--- src/rtl/rev_alu_pkg.sv ---
// Shared constants for the reversible ALU: operation codes and the
// depth of the result buffer used between the logic unit and writeback.
package rev_alu_pkg;

   localparam logic [1:0] REV_OP_AND  = 2'b00;
   localparam logic [1:0] REV_OP_OR   = 2'b01;
   localparam logic [1:0] REV_OP_XOR  = 2'b10;
   localparam logic [1:0] REV_OP_XNOR = 2'b11;

   localparam int REV_BUF_DEPTH = 2;

endpackage

--- src/rtl/rev_logic_slice.sv ---
// One-bit reversible logic slice built from Toffoli and Feynman gates.
// Optional feature macro: REV_ANCILLA_CHECK_EN -- when defined, the slice
// also reconstructs its operand bits from the gates' pass-through outputs
// so the top can confirm the gates behaved reversibly.

// Toffoli (CCNOT) gate: controls pass through, target flips when both set.
module toffoli (
   input  logic i_a,
   input  logic i_b,
   input  logic i_c,
   output logic o_p,
   output logic o_q,
   output logic o_r
);
   assign o_p = i_a;
   assign o_q = i_b;
   assign o_r = i_c ^ (i_a & i_b);
endmodule

// Feynman (CNOT) gate: control passes through, target flips when control set.
module feynman (
   input  logic i_a,
   input  logic i_b,
   output logic o_p,
   output logic o_q
);
   assign o_p = i_a;
   assign o_q = i_a ^ i_b;
endmodule

module rev_logic_slice
   import rev_alu_pkg::*;
(
   input  logic       i_a,
   input  logic       i_b,
   input  logic [1:0] i_op,
   output logic       o_y
`ifdef REV_ANCILLA_CHECK_EN
   ,
   output logic       o_pa,
   output logic       o_pb
`endif
);

   logic w_na;
   logic w_nb;
   logic w_and;
   logic w_or;
   logic w_xor;
   logic w_xnor;

   assign w_na = ~i_a;
   assign w_nb = ~i_b;

`ifdef REV_ANCILLA_CHECK_EN
   logic w_andP;
   logic w_andQ;
   logic w_orP;
   logic w_orQ;
   logic w_xorP;
   logic w_invP;

   toffoli uAnd (.i_a(i_a),  .i_b(i_b),  .i_c(1'b0), .o_p(w_andP), .o_q(w_andQ), .o_r(w_and));
   toffoli uOr  (.i_a(w_na), .i_b(w_nb), .i_c(1'b1), .o_p(w_orP),  .o_q(w_orQ),  .o_r(w_or));
   feynman uXor (.i_a(i_a),  .i_b(i_b),  .o_p(w_xorP), .o_q(w_xor));
   feynman uInv (.i_a(1'b1), .i_b(w_xor), .o_p(w_invP), .o_q(w_xnor));

   // Recover the operand bits from the active gate's outputs; the XOR/XNOR
   // paths recover b by running the Feynman relation backwards.
   always_comb begin
      o_pa = w_xorP;
      o_pb = w_xorP ^ w_xor;
      case (i_op)
         REV_OP_AND: begin
            o_pa = w_andP;
            o_pb = w_andQ;
         end
         REV_OP_OR: begin
            o_pa = ~w_orP;
            o_pb = ~w_orQ;
         end
         REV_OP_XOR: begin
            o_pa = w_xorP;
            o_pb = w_xorP ^ w_xor;
         end
         default: begin
            o_pa = w_xorP;
            o_pb = w_xorP ^ (w_invP ^ w_xnor);
         end
      endcase
   end
`else
   toffoli uAnd (.i_a(i_a),  .i_b(i_b),  .i_c(1'b0), .o_p(), .o_q(), .o_r(w_and));
   toffoli uOr  (.i_a(w_na), .i_b(w_nb), .i_c(1'b1), .o_p(), .o_q(), .o_r(w_or));
   feynman uXor (.i_a(i_a),  .i_b(i_b),  .o_p(), .o_q(w_xor));
   feynman uInv (.i_a(1'b1), .i_b(w_xor), .o_p(), .o_q(w_xnor));
`endif

   // Select which gate target drives the slice result.
   always_comb begin
      o_y = w_and;
      case (i_op)
         REV_OP_AND:  o_y = w_and;
         REV_OP_OR:   o_y = w_or;
         REV_OP_XOR:  o_y = w_xor;
         default:     o_y = w_xnor;
      endcase
   end

endmodule

--- src/rtl/rev_logic_unit.sv ---
// Pipelined reversible logic unit: WIDTH bit slices feed a two-entry
// result buffer with valid/ready on both sides and a completed-op counter.
// Optional feature macro: REV_ANCILLA_CHECK_EN -- enables the sticky
// anc_err flag that checks the gates' pass-through outputs on each accept.
module rev_logic_unit
   import rev_alu_pkg::*;
#(
   parameter int WIDTH = 8,
   parameter int CNT_W = 16
) (
   input  logic             clk,
   input  logic             rst_n,
   input  logic             in_valid,
   output logic             in_ready,
   input  logic [WIDTH-1:0] in_a,
   input  logic [WIDTH-1:0] in_b,
   input  logic [1:0]       in_op,
   output logic             out_valid,
   input  logic             out_ready,
   output logic [WIDTH-1:0] out_data,
   output logic [1:0]       out_op,
   output logic [CNT_W-1:0] op_count,
   output logic             anc_err
);

   localparam logic [1:0] DEPTH_C = 2'(REV_BUF_DEPTH);

   logic [1:0]       r_count;
   logic [WIDTH-1:0] r_data [REV_BUF_DEPTH];
   logic [1:0]       r_op   [REV_BUF_DEPTH];
   logic [CNT_W-1:0] r_opCount;
   logic [WIDTH-1:0] w_result;
   logic             w_push;
   logic             w_pop;

`ifdef REV_ANCILLA_CHECK_EN
   logic [WIDTH-1:0] w_pa;
   logic [WIDTH-1:0] w_pb;
   logic             r_ancErr;
`endif

   // Bit slices are independent, so one instance per operand bit.
   for (genvar gi = 0; gi < WIDTH; gi++) begin : gSlice
      rev_logic_slice uSlice (
         .i_a  (in_a[gi]),
         .i_b  (in_b[gi]),
         .i_op (in_op),
         .o_y  (w_result[gi])
`ifdef REV_ANCILLA_CHECK_EN
         ,
         .o_pa (w_pa[gi]),
         .o_pb (w_pb[gi])
`endif
      );
   end

   // in_ready comes only from the registered count, so downstream ready
   // never reaches the upstream handshake combinationally.
   assign in_ready  = (r_count < DEPTH_C);
   assign out_valid = (r_count != 2'd0);
   assign out_data  = r_data[0];
   assign out_op    = r_op[0];
   assign op_count  = r_opCount;
   assign w_push    = in_valid && in_ready;
   assign w_pop     = out_valid && out_ready;

   // Two-entry FIFO with the head always in slot 0; a pop shifts slot 1
   // forward, and a simultaneous push/pop can only happen with one entry.
   always_ff @(posedge clk or negedge rst_n) begin
      if (!rst_n) begin
         r_count <= 2'd0;
         for (int i = 0; i < REV_BUF_DEPTH; i++) begin
            r_data[i] <= '0;
            r_op[i]   <= 2'b00;
         end
      end else begin
         case ({w_push, w_pop})
            2'b10: begin
               r_data[r_count[0]] <= w_result;
               r_op[r_count[0]]   <= in_op;
               r_count            <= r_count + 2'd1;
            end
            2'b01: begin
               r_data[0] <= r_data[1];
               r_op[0]   <= r_op[1];
               r_count   <= r_count - 2'd1;
            end
            2'b11: begin
               r_data[0] <= w_result;
               r_op[0]   <= in_op;
            end
            default: begin
               r_count <= r_count;
            end
         endcase
      end
   end

   // Count results handed to writeback; wraps naturally at the top.
   always_ff @(posedge clk or negedge rst_n) begin
      if (!rst_n) begin
         r_opCount <= '0;
      end else if (w_pop) begin
         r_opCount <= r_opCount + CNT_W'(1);
      end
   end

`ifdef REV_ANCILLA_CHECK_EN
   // Reversible gates must hand back their inputs untouched; any
   // difference on an accepted beat latches an error until reset.
   always_ff @(posedge clk or negedge rst_n) begin
      if (!rst_n) begin
         r_ancErr <= 1'b0;
      end else if (w_push && ((w_pa != in_a) || (w_pb != in_b))) begin
         r_ancErr <= 1'b1;
      end
   end

   assign anc_err = r_ancErr;
`else
   assign anc_err = 1'b0;
`endif

endmodule

--- config.mk ---
export PLATFORM = asap7
export DESIGN_NAME = rev_logic_unit
export DESIGN_NICKNAME = d
export VERILOG_FILES = /design/src/rtl/rev_alu_pkg.sv /design/src/rtl/rev_logic_slice.sv /design/src/rtl/rev_logic_unit.sv
export SDC_FILE = /design/constraint.sdc
export NUM_CORES = 1
export LEC_CHECK = 0
export BUFFER_PORTS_ARGS = -buffer_cell BUFx2_ASAP7_75t_R
export CORE_ASPECT_RATIO = 0.9
export CORE_MARGIN = 1.5
export CORE_UTILIZATION = 30
export CORNER = WC
export CTS_BUF_LIST = BUFx16f_ASAP7_75t_R
export DETAILED_ROUTE_END_ITERATION = 7
export MAX_ROUTING_LAYER = M5
export PLACE_DENSITY = 0.49
export SETUP_SLACK_MARGIN = 5.0
export SYNTH_ARGS = -nofsm -noshare
export SYNTH_HDL_FRONTEND = slang
export SYNTH_SLANG_ARGS = --single-unit
--- constraint.sdc ---
# times in ps, capacitances in fF
create_clock -name clk -period 560 [get_ports clk]
set_clock_uncertainty 5 [all_clocks]
set_input_delay 112 -clock clk [delete_from_list [all_inputs] [get_ports clk]]
set_output_delay 112 -clock clk [all_outputs]
set_load 3 [all_outputs]
After elaboration in Yosys (flattened, before gate mapping)
Index checks and enable logic that the tools add are counted.

Register bits: 38. Input bits: 22. Output and inout bits: 29. Logic and storage cells: 98.

Add/subtract/negate cells: 3. Magnitude comparators: 3. Equal/unequal tests: 5. Mux-type cells: 17. Bitwise operators: 57. Reduce and logical (&&, ||, !) cells: 7.

Operator list (count): $not 1->1 (32); $pmux 1 s3 (8); $pmux 8 s3 (1); $add 16x1->16 const B (1); $and 1x1->1 (16); $bwmux 16 (1); $demux 8 s1 (1); $mux 8 (1); $xor 1x1->1 (8); $eq 2x2->1 const B (3); $pmux 2 s3 (1); $bwmux 4 (1); $eq 2x1->1 const B (2); $pmux 2 s2 (1); $reduce_bool 2->1 (2); $logic_and 1x1->1 (3); $reduce_bool 3->1 (1); $add 2x1->2 const B (1); $demux 2 s1 (1); $ge 2x2->1 const B (1); $logic_not 2->1 (1); $lt 2x1->1 const B (1); $lt 2x2->1 const B (1); $mux 2 (1); 2 further kinds (2).

Depth between registers and ports, before layout
Gate-level depths: netlist (run 1).

Word-level depth: 7. Depth in mapped cells: 7. Gate-level depth less buffers: 5.

Modules after synthesis
From an unflattened synthesis (run 1), not the netlist that was laid out.

Cell total of the unflattened synthesis: 381. Area, all modules: 46.131 um^2.

Modules (own cells, without submodules): rev_logic_unit (times used 1, cells an instance 189, area an instance 27.819 um^2, seq. area each 14.405 um^2); toffoli (times used 16, cells an instance 4, area an instance 0.467 um^2, seq. area each 0.000 um^2); rev_logic_slice (times used 8, cells an instance 12, area an instance 0.860 um^2, seq. area each 0.000 um^2); feynman (times used 16, cells an instance 2, area an instance 0.248 um^2, seq. area each 0.000 um^2).

Worst setup path after synthesis (run 1)
Ideal clock, no wire load.

Path kind: register to register. Start: register r_count[1]. End: register r_opCount[15] (netlist: op_count[15]). Library setup time: 38.6 ps. Data arrival time: 374.6 ps. Data required time: 516.4 ps. Slack: 141.8 ps. Stages on the path, launching flop included: 6. Buffers on the path: 1. Period minus slack after synthesis: 418.2 ps. Cells stage by stage: DFFASRHQNx1 -> AND2x2 -> OR3x1 -> BUFx6f -> OR5x1 -> XNOR2x1.

Cells in the longest elaborated chain, start to end: 2.

Ends and longest elaborated chain: from (decl) (line rev_logic_unit.sv:28) `logic [1:0] r_count;`; from (signal assigned) (line rev_logic_unit.sv:81) `r_count <= r_count + 2'd1;`; from (signal assigned) (line rev_logic_unit.sv:86) `r_count <= r_count - 2'd1;`; from (signal assigned) (line rev_logic_unit.sv:93) `r_count <= r_count;`; $reduce_bool 2->1 (line rev_logic_unit.sv:60) `assign out_valid = (r_count != 2'd0);`; $logic_and 1x1->1 (line rev_logic_unit.sv:65) `assign w_pop = out_valid && out_ready;`; to (signal assigned) (line rev_logic_unit.sv:104) `r_opCount <= r_opCount + CNT_W'(1);`; to (decl) (line rev_logic_unit.sv:31) `logic [CNT_W-1:0] r_opCount;`.

Every way passes these cells. A chain may end at the register's enable or synchronous reset.

Final worst setup path (run 1)
Start: register r_opCount[1] (netlist: op_count[1]). End: register r_opCount[12] (netlist: op_count[12]).

Cells in the longest elaborated chain, start to end: 1.

Ends and longest elaborated chain (line): $add 16x1->16 (rev_logic_unit.sv:104).

Every way passes these cells.

==> metrics.md, run 1 <==
| Metric | Value |
|---|---|
| Mapped Area | `33.8 µm²` |
| Pre-CTS worst setup slack | `102 ps` |
| Total CTS buffers | `5` |
| H-Tree Depth | `2` |
| Slowest CP cell | `DFFASRHQNx1` |
| Worst Setup SP | `op_count[1]$_DFFE_PN0P_` |
| Crit Path Class | `reg -> reg` |
| Setup_tns | `0 ps` |
| Post-DRT Antenna Nets | `0` |
| Fin. Hold Viols | `0` |
| Power Density | `8650 nW/µm²` |
| Maximum vdd drop | `3.66 mV` |
| P_leak | `361 nW` |
| Async set-reset flop share out of synthesis | `100%` |
| WP data required | `579 ps` |
| Post-Syn Instances | `236` |
| Worst-Margin Slew | `222 ps` |
| Post-DP HPWL | `484 µm` |
| GPL Wtd Cong | `0.506` |
| Vias | `2284` |
| Initial cell density of the core | `31.2%` |
| RSZ-0062 raised after global routing | `no` |
| Final std cells w/o fill | `380` |
| Fin crit period | `456 ps` |
| Max clock buf depth | `2` |
| Max-cap violation count | `0` |
| Outcome | `complete, no violations` |
| Hold Crit Class | `reg -> reg` |
| CTS tree | `done` |
| # nets final | `329` |
| Clk root buf | `BUFx16f` |
| Critical Path Fanout Max | `11` |
| Die H | `13.1 µm` |
| Syn_area_per_cell | `0.143 µm²` |
| Die Width | `14.2 µm` |
| Vias in the first global route | `2111` |
| Antenna cells | `0` |
| I/O pin count | `51` |
| Reg2Reg Setup Slack | `104 ps` |
| Endpoint class of the critical path | `flip-flop` |
| Congestion Overflow GR | `0` |
| # hold bufs at CTS | `0` |
| Cell family with most CP delay | `simple AND/OR/NAND/NOR gates` |
| WL final | `634 µm` |
| Clock Pin Slew Worst Setup and Hold Paths | `15 ps` |
| Worst r2r src | `op_count[1]$_DFFE_PN0P_` |
| Fin. max-slew vios | `0` |
| Biggest cell delay along the critical path | `108 ps` |
| Share of cells above drive strength 1 | `38.3%` |
| Nature of the critical path startpoint | `flip-flop` |
| First-pass GRT wire length | `1030 µm` |
| Worst Hold Launch | `out_op[0]$_DFFE_PN0P_` |
| Sequential cell area fraction in the yosys report | `42.6%` |
| Period utilization | `81.4%` |
| Tot GR Track Use | `5.67%` |
| #FFs+latches synth | `38` |
| FMAX | `2.19 GHz` |
| Slew Limit Headroom | `30.6%` |
| Routed wire per std cell | `1.67 µm` |
| # DRC | `0` |
| Largest net degree at the start of global routing | `35` |
| 1st-iter DRT viols | `112` |
| Synth cell types | `29` |
| Buf+Inv Stages, Crit Path | `0` |
| Worst-Skew Late Latency | `55 ps` |
| Worst endpoint data arrival time | `475 ps` |
| Via density | `6.01` |
| DRT Pass-1 Iters | `4` |
| Fin util | `38.0%` |
| Setup WS post-layout | `104 ps` |
| Synth-to-layout area growth | `21.8%` |
| Cell total after placement | `372` |
| # resized after CTS | `0` |
| Sink Count | `38` |
| Core area | `108 µm²` |
| Die ar. | `185 µm²` |
| Main synth FF type | `DFFASRHQNx1` |
| Setup Buffers After CTS | `0` |
| Number of port buffers | `49` |
| Yosys warning total | `1` |
| Crit-path cells | `OR5x1, OR3x1, OR5x2, XNOR2x2` |
| Std-Cell Rows | `36` |
| Final setup vio count | `0` |
cells by family (layout without fill, tap and decap cells):
group / count (synthesis) / count (layout) / share of synthesized area, %
compound gates: 75 / 75 / 24.6
buf+inv: 56 / 91 / 10.0
simple gates: 43 / 43 / 11.8
flops: 38 / 38 / 42.6
xor+xnor: 22 / 22 / 10.6
other cells: 2 / 39 / 0.259
cell usage after synthesis, types with 8 or more instances:
cell type / number / area (µm²)
OA211x2: 26 / 3.03
AO21x1: 23 / 2.01
INVx1: 30 / 1.31
NOR2x1: 12 / 1.05
OAI21x1: 12 / 1.40
DFFASRHQNx1: 38 / 14.4
XNOR2x2: 10 / 1.60
OR3x1: 13 / 1.14
OAI22x1: 8 / 1.17
BUFx2: 22 / 1.60
XOR2x2: 8 / 1.28
routing by layer:
metal | part of all wire [%] | wire length [µm] | vias to the layer above | track usage [%]
M1 | - | - | 895 | -
M6 | 0 | 0 | 0 | -
M5 | 5.8 | 37 | 0 | 2.01
M7 | 0 | 0 | - | -
M2 | 45 | 287 | 1268 | 10.5
M3 | 43 | 274 | 90 | 7.49
M4 | 5.4 | 34 | 31 | 1.50
worst register-to-register path, delay by kind of cell (launching register included):
| kind | cells | stage delay [ps] |
|---|---|---|
| flip-flops | 1 | 108 |
| AND/OR/NAND/NOR | 3 | 264 |
| XOR/XNOR | 1 | 46 |
flip-flops by register name (all words and copies together) (netlist names):
register  flops
out_data      8
r_data        8
op_count     16
out_op        2
r_op          2
r_count       2
through the flow:
stage	power, mW	hold WS (ps)	instance area (µm²)
finish	0.356	77.8	41.1
global route	0.371	83.8	41.1
CTS	0.360	78.5	41.1
detailed placement	0.282	78.8	39.3
global placement	0.281	77.9	39.3
floorplan	0.254	74.6	35.4
cell usage in the layout, fill, tap and decap left out, types with 5 or more instances in the layout:
cell type and n:
BUFx2 52, DFFASRHQNx1 38, TIEHIx1 38, INVx1 30
OA211x2 26, AO21x1 23, OR3x1 13, OAI21x1 12
NOR2x1 12, XNOR2x2 10, XOR2x2 8, OAI22x1 8
BUFx16f 5
path summary, 6_finish.rpt:
path,to,depth (start not counted)
max,op_count[12]$_DFFE_PN0P_,4
min,out_op[0]$_DFFE_PN0P_,1
max reg2reg,op_count[12]$_DFFE_PN0P_,4
min reg2reg,out_op[0]$_DFFE_PN0P_,1
max in group asynchronous,op_count[8]$_DFFE_PN0P_,2
min in group asynchronous,op_count[3]$_DFFE_PN0P_,1
report_power, final:
group	total, mW	internal (mW)	switching (mW)
sequential	0.129	0.103	0.0255
clock	0.0772	0.0502	0.0270
combinational	0.150	0.0734	0.0760
total	0.356	0.227	0.129
layout make-up:
cell class | instances | area (µm²)
clock buffer | 5 | 1.60
clock inverter | 3 | 0.248
tie | 39 | 1.71
inverter | 31 | 1.37
fill | 576 | 67.0
sequential | 38 | 14.4
timing repair buffer | 52 | 3.79
multi-input combinational | 140 | 15.9
tap | 72 | 2.10
Note: power is estimated with default switching activity, not from simulation.
==> inputs of run 2 (changes only) <==
--- a/config.mk
+++ b/config.mk
@@ -13,7 +13,7 @@
 export CTS_BUF_LIST = BUFx16f_ASAP7_75t_R
 export DETAILED_ROUTE_END_ITERATION = 7
 export MAX_ROUTING_LAYER = M5
-export PLACE_DENSITY = 0.49
+export PLACE_DENSITY = 0.51
 export SETUP_SLACK_MARGIN = 5.0
 export SYNTH_ARGS = -nofsm -noshare
 export SYNTH_HDL_FRONTEND = slang
==> constraint.sdc (replaced) <==
# times in ps, capacitances in fF
create_clock -name clk -period 380 [get_ports clk]
set_clock_uncertainty 5 [all_clocks]
set_input_delay 76 -clock clk [delete_from_list [all_inputs] [get_ports clk]]
set_output_delay 76 -clock clk [all_outputs]
set_load 3 [all_outputs]
==> run 2 against run 1 <==
The flow now finishes with violations (negative setup slack). Die area stayed put. Non-clock buffer count is 20 higher. First-iteration DRC count is 46% lower. Sequential share of layout area is 1.6 points lower. Worst hold slack worse by 20 ps. Combinational power is 70% higher. Final area is 4.6% higher. Largest cell class unchanged.
==> metrics.md, run 2 (synthesis results as in run 1) <==
| Metric | Value |
|---|---|
| Max clock buf depth | `2 (unchanged)` |
| Via density | `5.86 (-2.5%)` |
| Failing checks | `negative setup slack` |
| Critical Path Fanout Max | `9 (-2)` |
| Dpl cell area | `40.9 µm² (+4.0%)` |
| Std-Cell Rows | `36 (unchanged)` |
| Worst endpoint data arrival time | `411 ps (-63 ps)` |
| Final setup vio count | `7 (+7)` |
| CTS tree | `done` |
| Nature of the critical path startpoint | `flip-flop` |
| Total CTS buffers | `5 (unchanged)` |
| Number of flip-flops in the largest register | `16 (unchanged)` |
| Core area | `108 µm² (unchanged)` |
| Most frequent cells in the layout | `64 x BUFx2, 38 x DFFASRHQNx1, 38 x TIEHIx1` |
| Number of port buffers | `49 (unchanged)` |
| Commonest non-fill, non-tap cell in the layout | `BUFx2` |
| FF/Latch Area | `14.4 µm² (unchanged)` |
| Power Density | `12800 nW/µm² (+48%)` |
| P_leak | `397 nW (+10%)` |
| Period utilization | `103% (+22 points)` |
| First-pass GRT wire length | `1060 µm (+2.0%)` |
| Slew Limit Headroom | `18.1% (-12 points)` |
| Die ar. | `185 µm² (unchanged)` |
| Area of the multi-input gates | `15.9 µm² (unchanged)` |
| WP data required | `398 ps (-181 ps)` |
| 1st-iter DRT viols | `60 (-46%)` |
| Fin. Hold Viols | `0 (unchanged)` |
| Fin. max-slew vios | `0 (unchanged)` |
| WL final | `655 µm (+3.3%)` |
| GPL Wtd Cong | `0.507 (+0.30%)` |
| Worst-Margin Slew | `262 ps (+39.8 ps)` |
| # hold bufs at CTS | `0 (unchanged)` |
| RSZ-0062 raised after global routing | `yes` |
| Max-cap violation count | `0 (unchanged)` |
| Fin crit period | `393 ps (-62.6 ps)` |
| Fillers | `551 (-4.3%)` |
| Hold Crit Class | `in -> reg` |
| Routed wire per std cell | `1.64 µm (-1.9%)` |
| Post-DRT Antenna Nets | `0 (unchanged)` |
| Largest net degree at the start of global routing | `39 (+11%)` |
| Clock Pin Slew Worst Setup and Hold Paths | `15 ps (about the same)` |
| Die H | `13.1 µm (unchanged)` |
| # DRC | `0 (unchanged)` |
| Setup WS post-layout | `-13.2 ps (-117 ps)` |
| # nets final | `349 (+6.1%)` |
| Vias in the first global route | `2157 (+2.2%)` |
| Worst-Skew Late Latency | `56 ps (about the same)` |
| Min Hold Slack | `57.8 ps (-20.1 ps)` |
| I/O pin count | `51 (unchanged)` |
| Share of cells above drive strength 1 | `42.4% (+4.1 points)` |
| Setup_tns | `-46.7 ps (-46.7 ps)` |
| Sink Count | `38 (unchanged)` |
| Clk root buf | `BUFx16f` |
| Congestion Overflow GR | `0 (unchanged)` |
| Vias | `2343 (+2.6%)` |
| Initial cell density of the core | `31.2% (unchanged)` |
| FMAX | `2.54 GHz (+16%)` |
| Post-DP HPWL | `494 µm (+2.2%)` |
| Tot GR Track Use | `5.90% (+0.23 points)` |
| Maximum vdd drop | `4.76 mV (+30%)` |
| Endpoint class of the critical path | `flip-flop` |
| Outcome | `finished, violations left` |
| Crit Path Class | `reg -> reg` |
| Antenna cells | `0 (unchanged)` |
| H-Tree Depth | `2 (unchanged)` |
| Synth-to-layout area growth | `27.4%` |
| DRT Pass-1 Iters | `2 (-2)` |
| Die Width | `14.2 µm (unchanged)` |
| Finished Cell Area | `43.0 µm² (+4.6%)` |
==> run 2: cell count changes in the layout (fill, tap and decap cells not counted), sizes merged <==
cell	before	now
BUF	57	77
==> run 2: layer usage <==
metal | part of all wire [%] | vias up | wire [µm] | GRT usage (%)
M1 | - | 933 | - | -
M2 | 43 | 1288 | 282 | 10.5
M3 | 45 | 88 | 297 | 8.04
M4 | 6.0 | 34 | 39 | 1.67
M5 | 5.5 | 0 | 36 | 2.19
M6 | 0 | 0 | 0 | -
M7 | 0 | - | 0 | -
==> run 2: repair_timing <==
item	CTS	global route
pin swaps	1	1
endpoints found under the setup margin	9	11
endpoints found under the hold margin	0	0
resized for setup	0	4
setup buffers	2	1
==> run 2: through the flow <==
stage	worst slack, ps	std cells	total power, mW	util (%)
6_report	-13.2	400	0.549	39.8
5_1_grt	-19.6	400	0.573	39.8
4_1_cts	-11.8	399	0.551	39.6
3_5_place_dp	-11.5	389	0.434	37.8
3_3_place_gp	-6.55	389	0.433	37.8
2_1_floorplan	-35.9	273	0.376	-
==> run 2: worst max-delay path, cell delays in order (launching register included) <==
cell	delay [ps]
DFFASRHQNx1	90
OR5x1	76
OR3x1	55
BUFx6f	36
OR5x1	77
XNOR2x1	21
==> run 2: layout make-up <==
cell class	instances	share of cell area (%)
Inverter	31	3.22
Clock inverter	3	0.576
Tie cell	39	3.96
Multi-Input combinational cell	140	37.0
Sequential cell	38	33.5
Clock buffer	5	3.73
Tap cell	72	4.88
Timing Repair Buffer	72	13.2
==> run 2: where the power goes <==
group          switching [mW]  internal, mW
clock network          0.0403        0.0738
registers              0.0279         0.152
logic                   0.128         0.127
==> run 2: worst paths after layout <==
kind / from / to / slack, ps / cells past startpoint
setup / recovery: op_count[2]$_DFFE_PN0P_ / op_count[15]$_DFFE_PN0P_ / -13 / 5
hold / removal: in_valid / r_count[1]$_DFFE_PN0P_ / 58 / 2
setup reg to reg: op_count[2]$_DFFE_PN0P_ / op_count[15]$_DFFE_PN0P_ / -13 / 5
hold reg to reg: out_op[0]$_DFFE_PN0P_ / out_op[0]$_DFFE_PN0P_ / 80 / 1
max in group asynchronous: rst_n / op_count[6]$_DFFE_PN0P_ / 247 / 1
min in group asynchronous: rst_n / op_count[3]$_DFFE_PN0P_ / 72 / 1
==> inputs of run 3 (changes only) <==
==> constraint.sdc (replaced) <==
# times in ps, capacitances in fF
create_clock -name clk -period 380 [get_ports clk]
set_clock_uncertainty 5 [all_clocks]
set_input_delay 38 -clock clk [delete_from_list [all_inputs] [get_ports clk]]
set_output_delay 38 -clock clk [all_outputs]
set_load 3 [all_outputs]
==> run 3 against run 2 <==
The run still ends with negative setup slack unresolved. Register-to-register slack hardly changed. Wire length is 1.7% lower. Combinational power is 2% lower. Sequential power hardly changed. Critical path depth is 1 lower. First-iteration DRC count is 47% higher. Final area is 1.2% lower. Global-route usage is 0.084 points lower. Worst hold slack worse by 37 ps. Critical path type unchanged. Largest power group unchanged. Highest routed layer unchanged.
==> metrics.md, run 3 (synthesis results as in run 1) <==
| Metric | Value |
|---|---|
| Largest net degree at the start of global routing | `39 (unchanged)` |
| First-pass GRT wire length | `1060 µm (about the same)` |
| Via density | `5.87 (+0.28%)` |
| Critical Path Fanout Max | `2 (-7)` |
| WP data required | `398 ps (about the same)` |
| Most frequent cells in the layout | `65 x BUFx2, 38 x DFFASRHQNx1, 38 x TIEHIx1` |
| Max-cap violation count | `0 (unchanged)` |
| H-Tree Depth | `2 (unchanged)` |
| Std-Cell Rows | `36 (unchanged)` |
| Clk root buf | `BUFx16f` |
| Vias in the first global route | `2249 (+4.3%)` |
| Sink Count | `38 (unchanged)` |
| # DRC | `0 (unchanged)` |
| Total CTS buffers | `5 (unchanged)` |
| Vias | `2332 (-0.47%)` |
| # nets final | `346 (-0.86%)` |
| Share of cells above drive strength 1 | `41.2% (-1.1 points)` |
| Crit Path Class | `reg -> reg` |
| Die H | `13.1 µm (unchanged)` |
| Tot GR Track Use | `5.81% (-0.084 points)` |
| Worst-Margin Slew | `260 ps (-1.71 ps)` |
| Die Width | `14.2 µm (unchanged)` |
| GPL Wtd Cong | `0.510 (+0.55%)` |
| Post-DRT Antenna Nets | `0 (unchanged)` |
| Reg2Reg Setup Slack | `-13 ps (about the same)` |
| Final setup vio count | `8 (+1)` |
| Hold Crit Class | `in -> reg` |
| Setup WS post-layout | `-12.6 ps (+0.598 ps)` |
| Finished Cell Area | `42.5 µm² (-1.2%)` |
| Worst-Skew Late Latency | `55 ps (about the same)` |
| Worst endpoint data arrival time | `411 ps (about the same)` |
| WL final | `644 µm (-1.7%)` |
| RSZ-0062 raised after global routing | `yes` |
| Fin. max-slew vios | `0 (unchanged)` |
| Nature of the critical path startpoint | `flip-flop` |
| Number of port buffers | `49 (unchanged)` |
| Fin crit period | `393 ps (-0.598 ps)` |
| # hold bufs at CTS | `0 (unchanged)` |
| FMAX | `2.55 GHz (+0.15%)` |
| Synth-to-layout area growth | `25.9%` |
| Failing checks | `negative setup slack` |
| I/O pin count | `51 (unchanged)` |
| Antenna cells | `0 (unchanged)` |
| Die ar. | `185 µm² (unchanged)` |
| Maximum vdd drop | `5.13 mV (+7.7%)` |
| 1st-iter DRT viols | `88 (+47%)` |
| Dpl cell area | `40.7 µm² (-0.36%)` |
| Commonest non-fill, non-tap cell in the layout | `BUFx2` |
| Outcome | `finished, violations left` |
| Core area | `108 µm² (unchanged)` |
| DRT Pass-1 Iters | `2 (unchanged)` |
| Period utilization | `103% (-0.16 points)` |
| Initial cell density of the core | `31.2% (unchanged)` |
| Post-DP HPWL | `488 µm (-1.2%)` |
| Endpoint class of the critical path | `flip-flop` |
| Power Density | `12600 nW/µm² (-1.0%)` |
| Routed wire per std cell | `1.62 µm (-0.94%)` |
| CTS tree | `done` |
| Setup_tns | `-64.3 ps (-17.6 ps)` |
| Slew Limit Headroom | `18.7% (+0.54 points)` |
| Pre-CTS worst setup slack | `-13.3 ps (-1.86 ps)` |
| # resized after CTS | `0 (unchanged)` |
| Fin. Hold Viols | `0 (unchanged)` |
| Max clock buf depth | `2 (unchanged)` |
| Congestion Overflow GR | `0 (unchanged)` |
| P_leak | `387 nW (-2.5%)` |
| Clock Pin Slew Worst Setup and Hold Paths | `15 ps (about the same)` |
| Number of flip-flops in the largest register | `16 (unchanged)` |
==> run 3: critical path, cell delays in order (launching register included) <==
cell and delay, ps:
DFFASRHQNx1 93, OR5x1 74, OR3x1 55, OR5x2 87, XNOR2x2 46
==> run 3: stage by stage <==
step	hold slack [ps]	util (%)	total power, mW	std cells
2_1_floorplan	4.75	-	0.376	273
3_3_place_gp	78.4	37.6	0.433	388
3_5_place_dp	78.8	37.6	0.433	388
4_1_cts	19.3	39.3	0.542	396
5_1_grt	21.1	39.3	0.560	397
6_report	20.7	39.3	0.537	397
==> run 3: final cells by class <==
class	count	area [µm²]
fillers	568	65.6
multi-input cells	140	15.9
flip-flops and latches	38	14.4
repair buffers	69	5.29
well taps	72	2.10
tie cells	39	1.71
clock buffers	5	1.60
inverters	31	1.37
clock inverters	3	0.160
==> run 3: per-layer routing <==
layer,vias up,wire [µm],track usage (%)
M7,-,0,-
M6,0,0,-
M5,0,36,2.12
M4,34,43,1.63
M3,86,279,7.88
M2,1284,284,10.4
M1,928,-,-
==> run 3: timing repair <==
item,in CTS,in global routing
setup endpoints to repair,9,10
pin swaps,1,3
setup buffers,0,1
==> run 3: worst paths after layout <==
check / start / to / cells after the start
worst max-delay path: op_count[0]$_DFFE_PN0P_ / op_count[12]$_DFFE_PN0P_ / 4
worst min-delay path: in_valid / r_count[1]$_DFFE_PN0P_ / 2
worst max register to register: op_count[0]$_DFFE_PN0P_ / op_count[12]$_DFFE_PN0P_ / 4
worst min register to register: out_op[0]$_DFFE_PN0P_ / out_op[0]$_DFFE_PN0P_ / 1
max in group asynchronous: rst_n / out_data[2]$_DFFE_PN0P_ / 1
min in group asynchronous: rst_n / op_count[4]$_DFFE_PN0P_ / 1
==> run 3: power by group <==
| part | switching (mW) | internal [mW] |
|---|---|---|
| clock | 0.0368 | 0.0722 |
| combinational | 0.126 | 0.122 |
| sequential | 0.0274 | 0.152 |
| total | 0.190 | 0.347 |
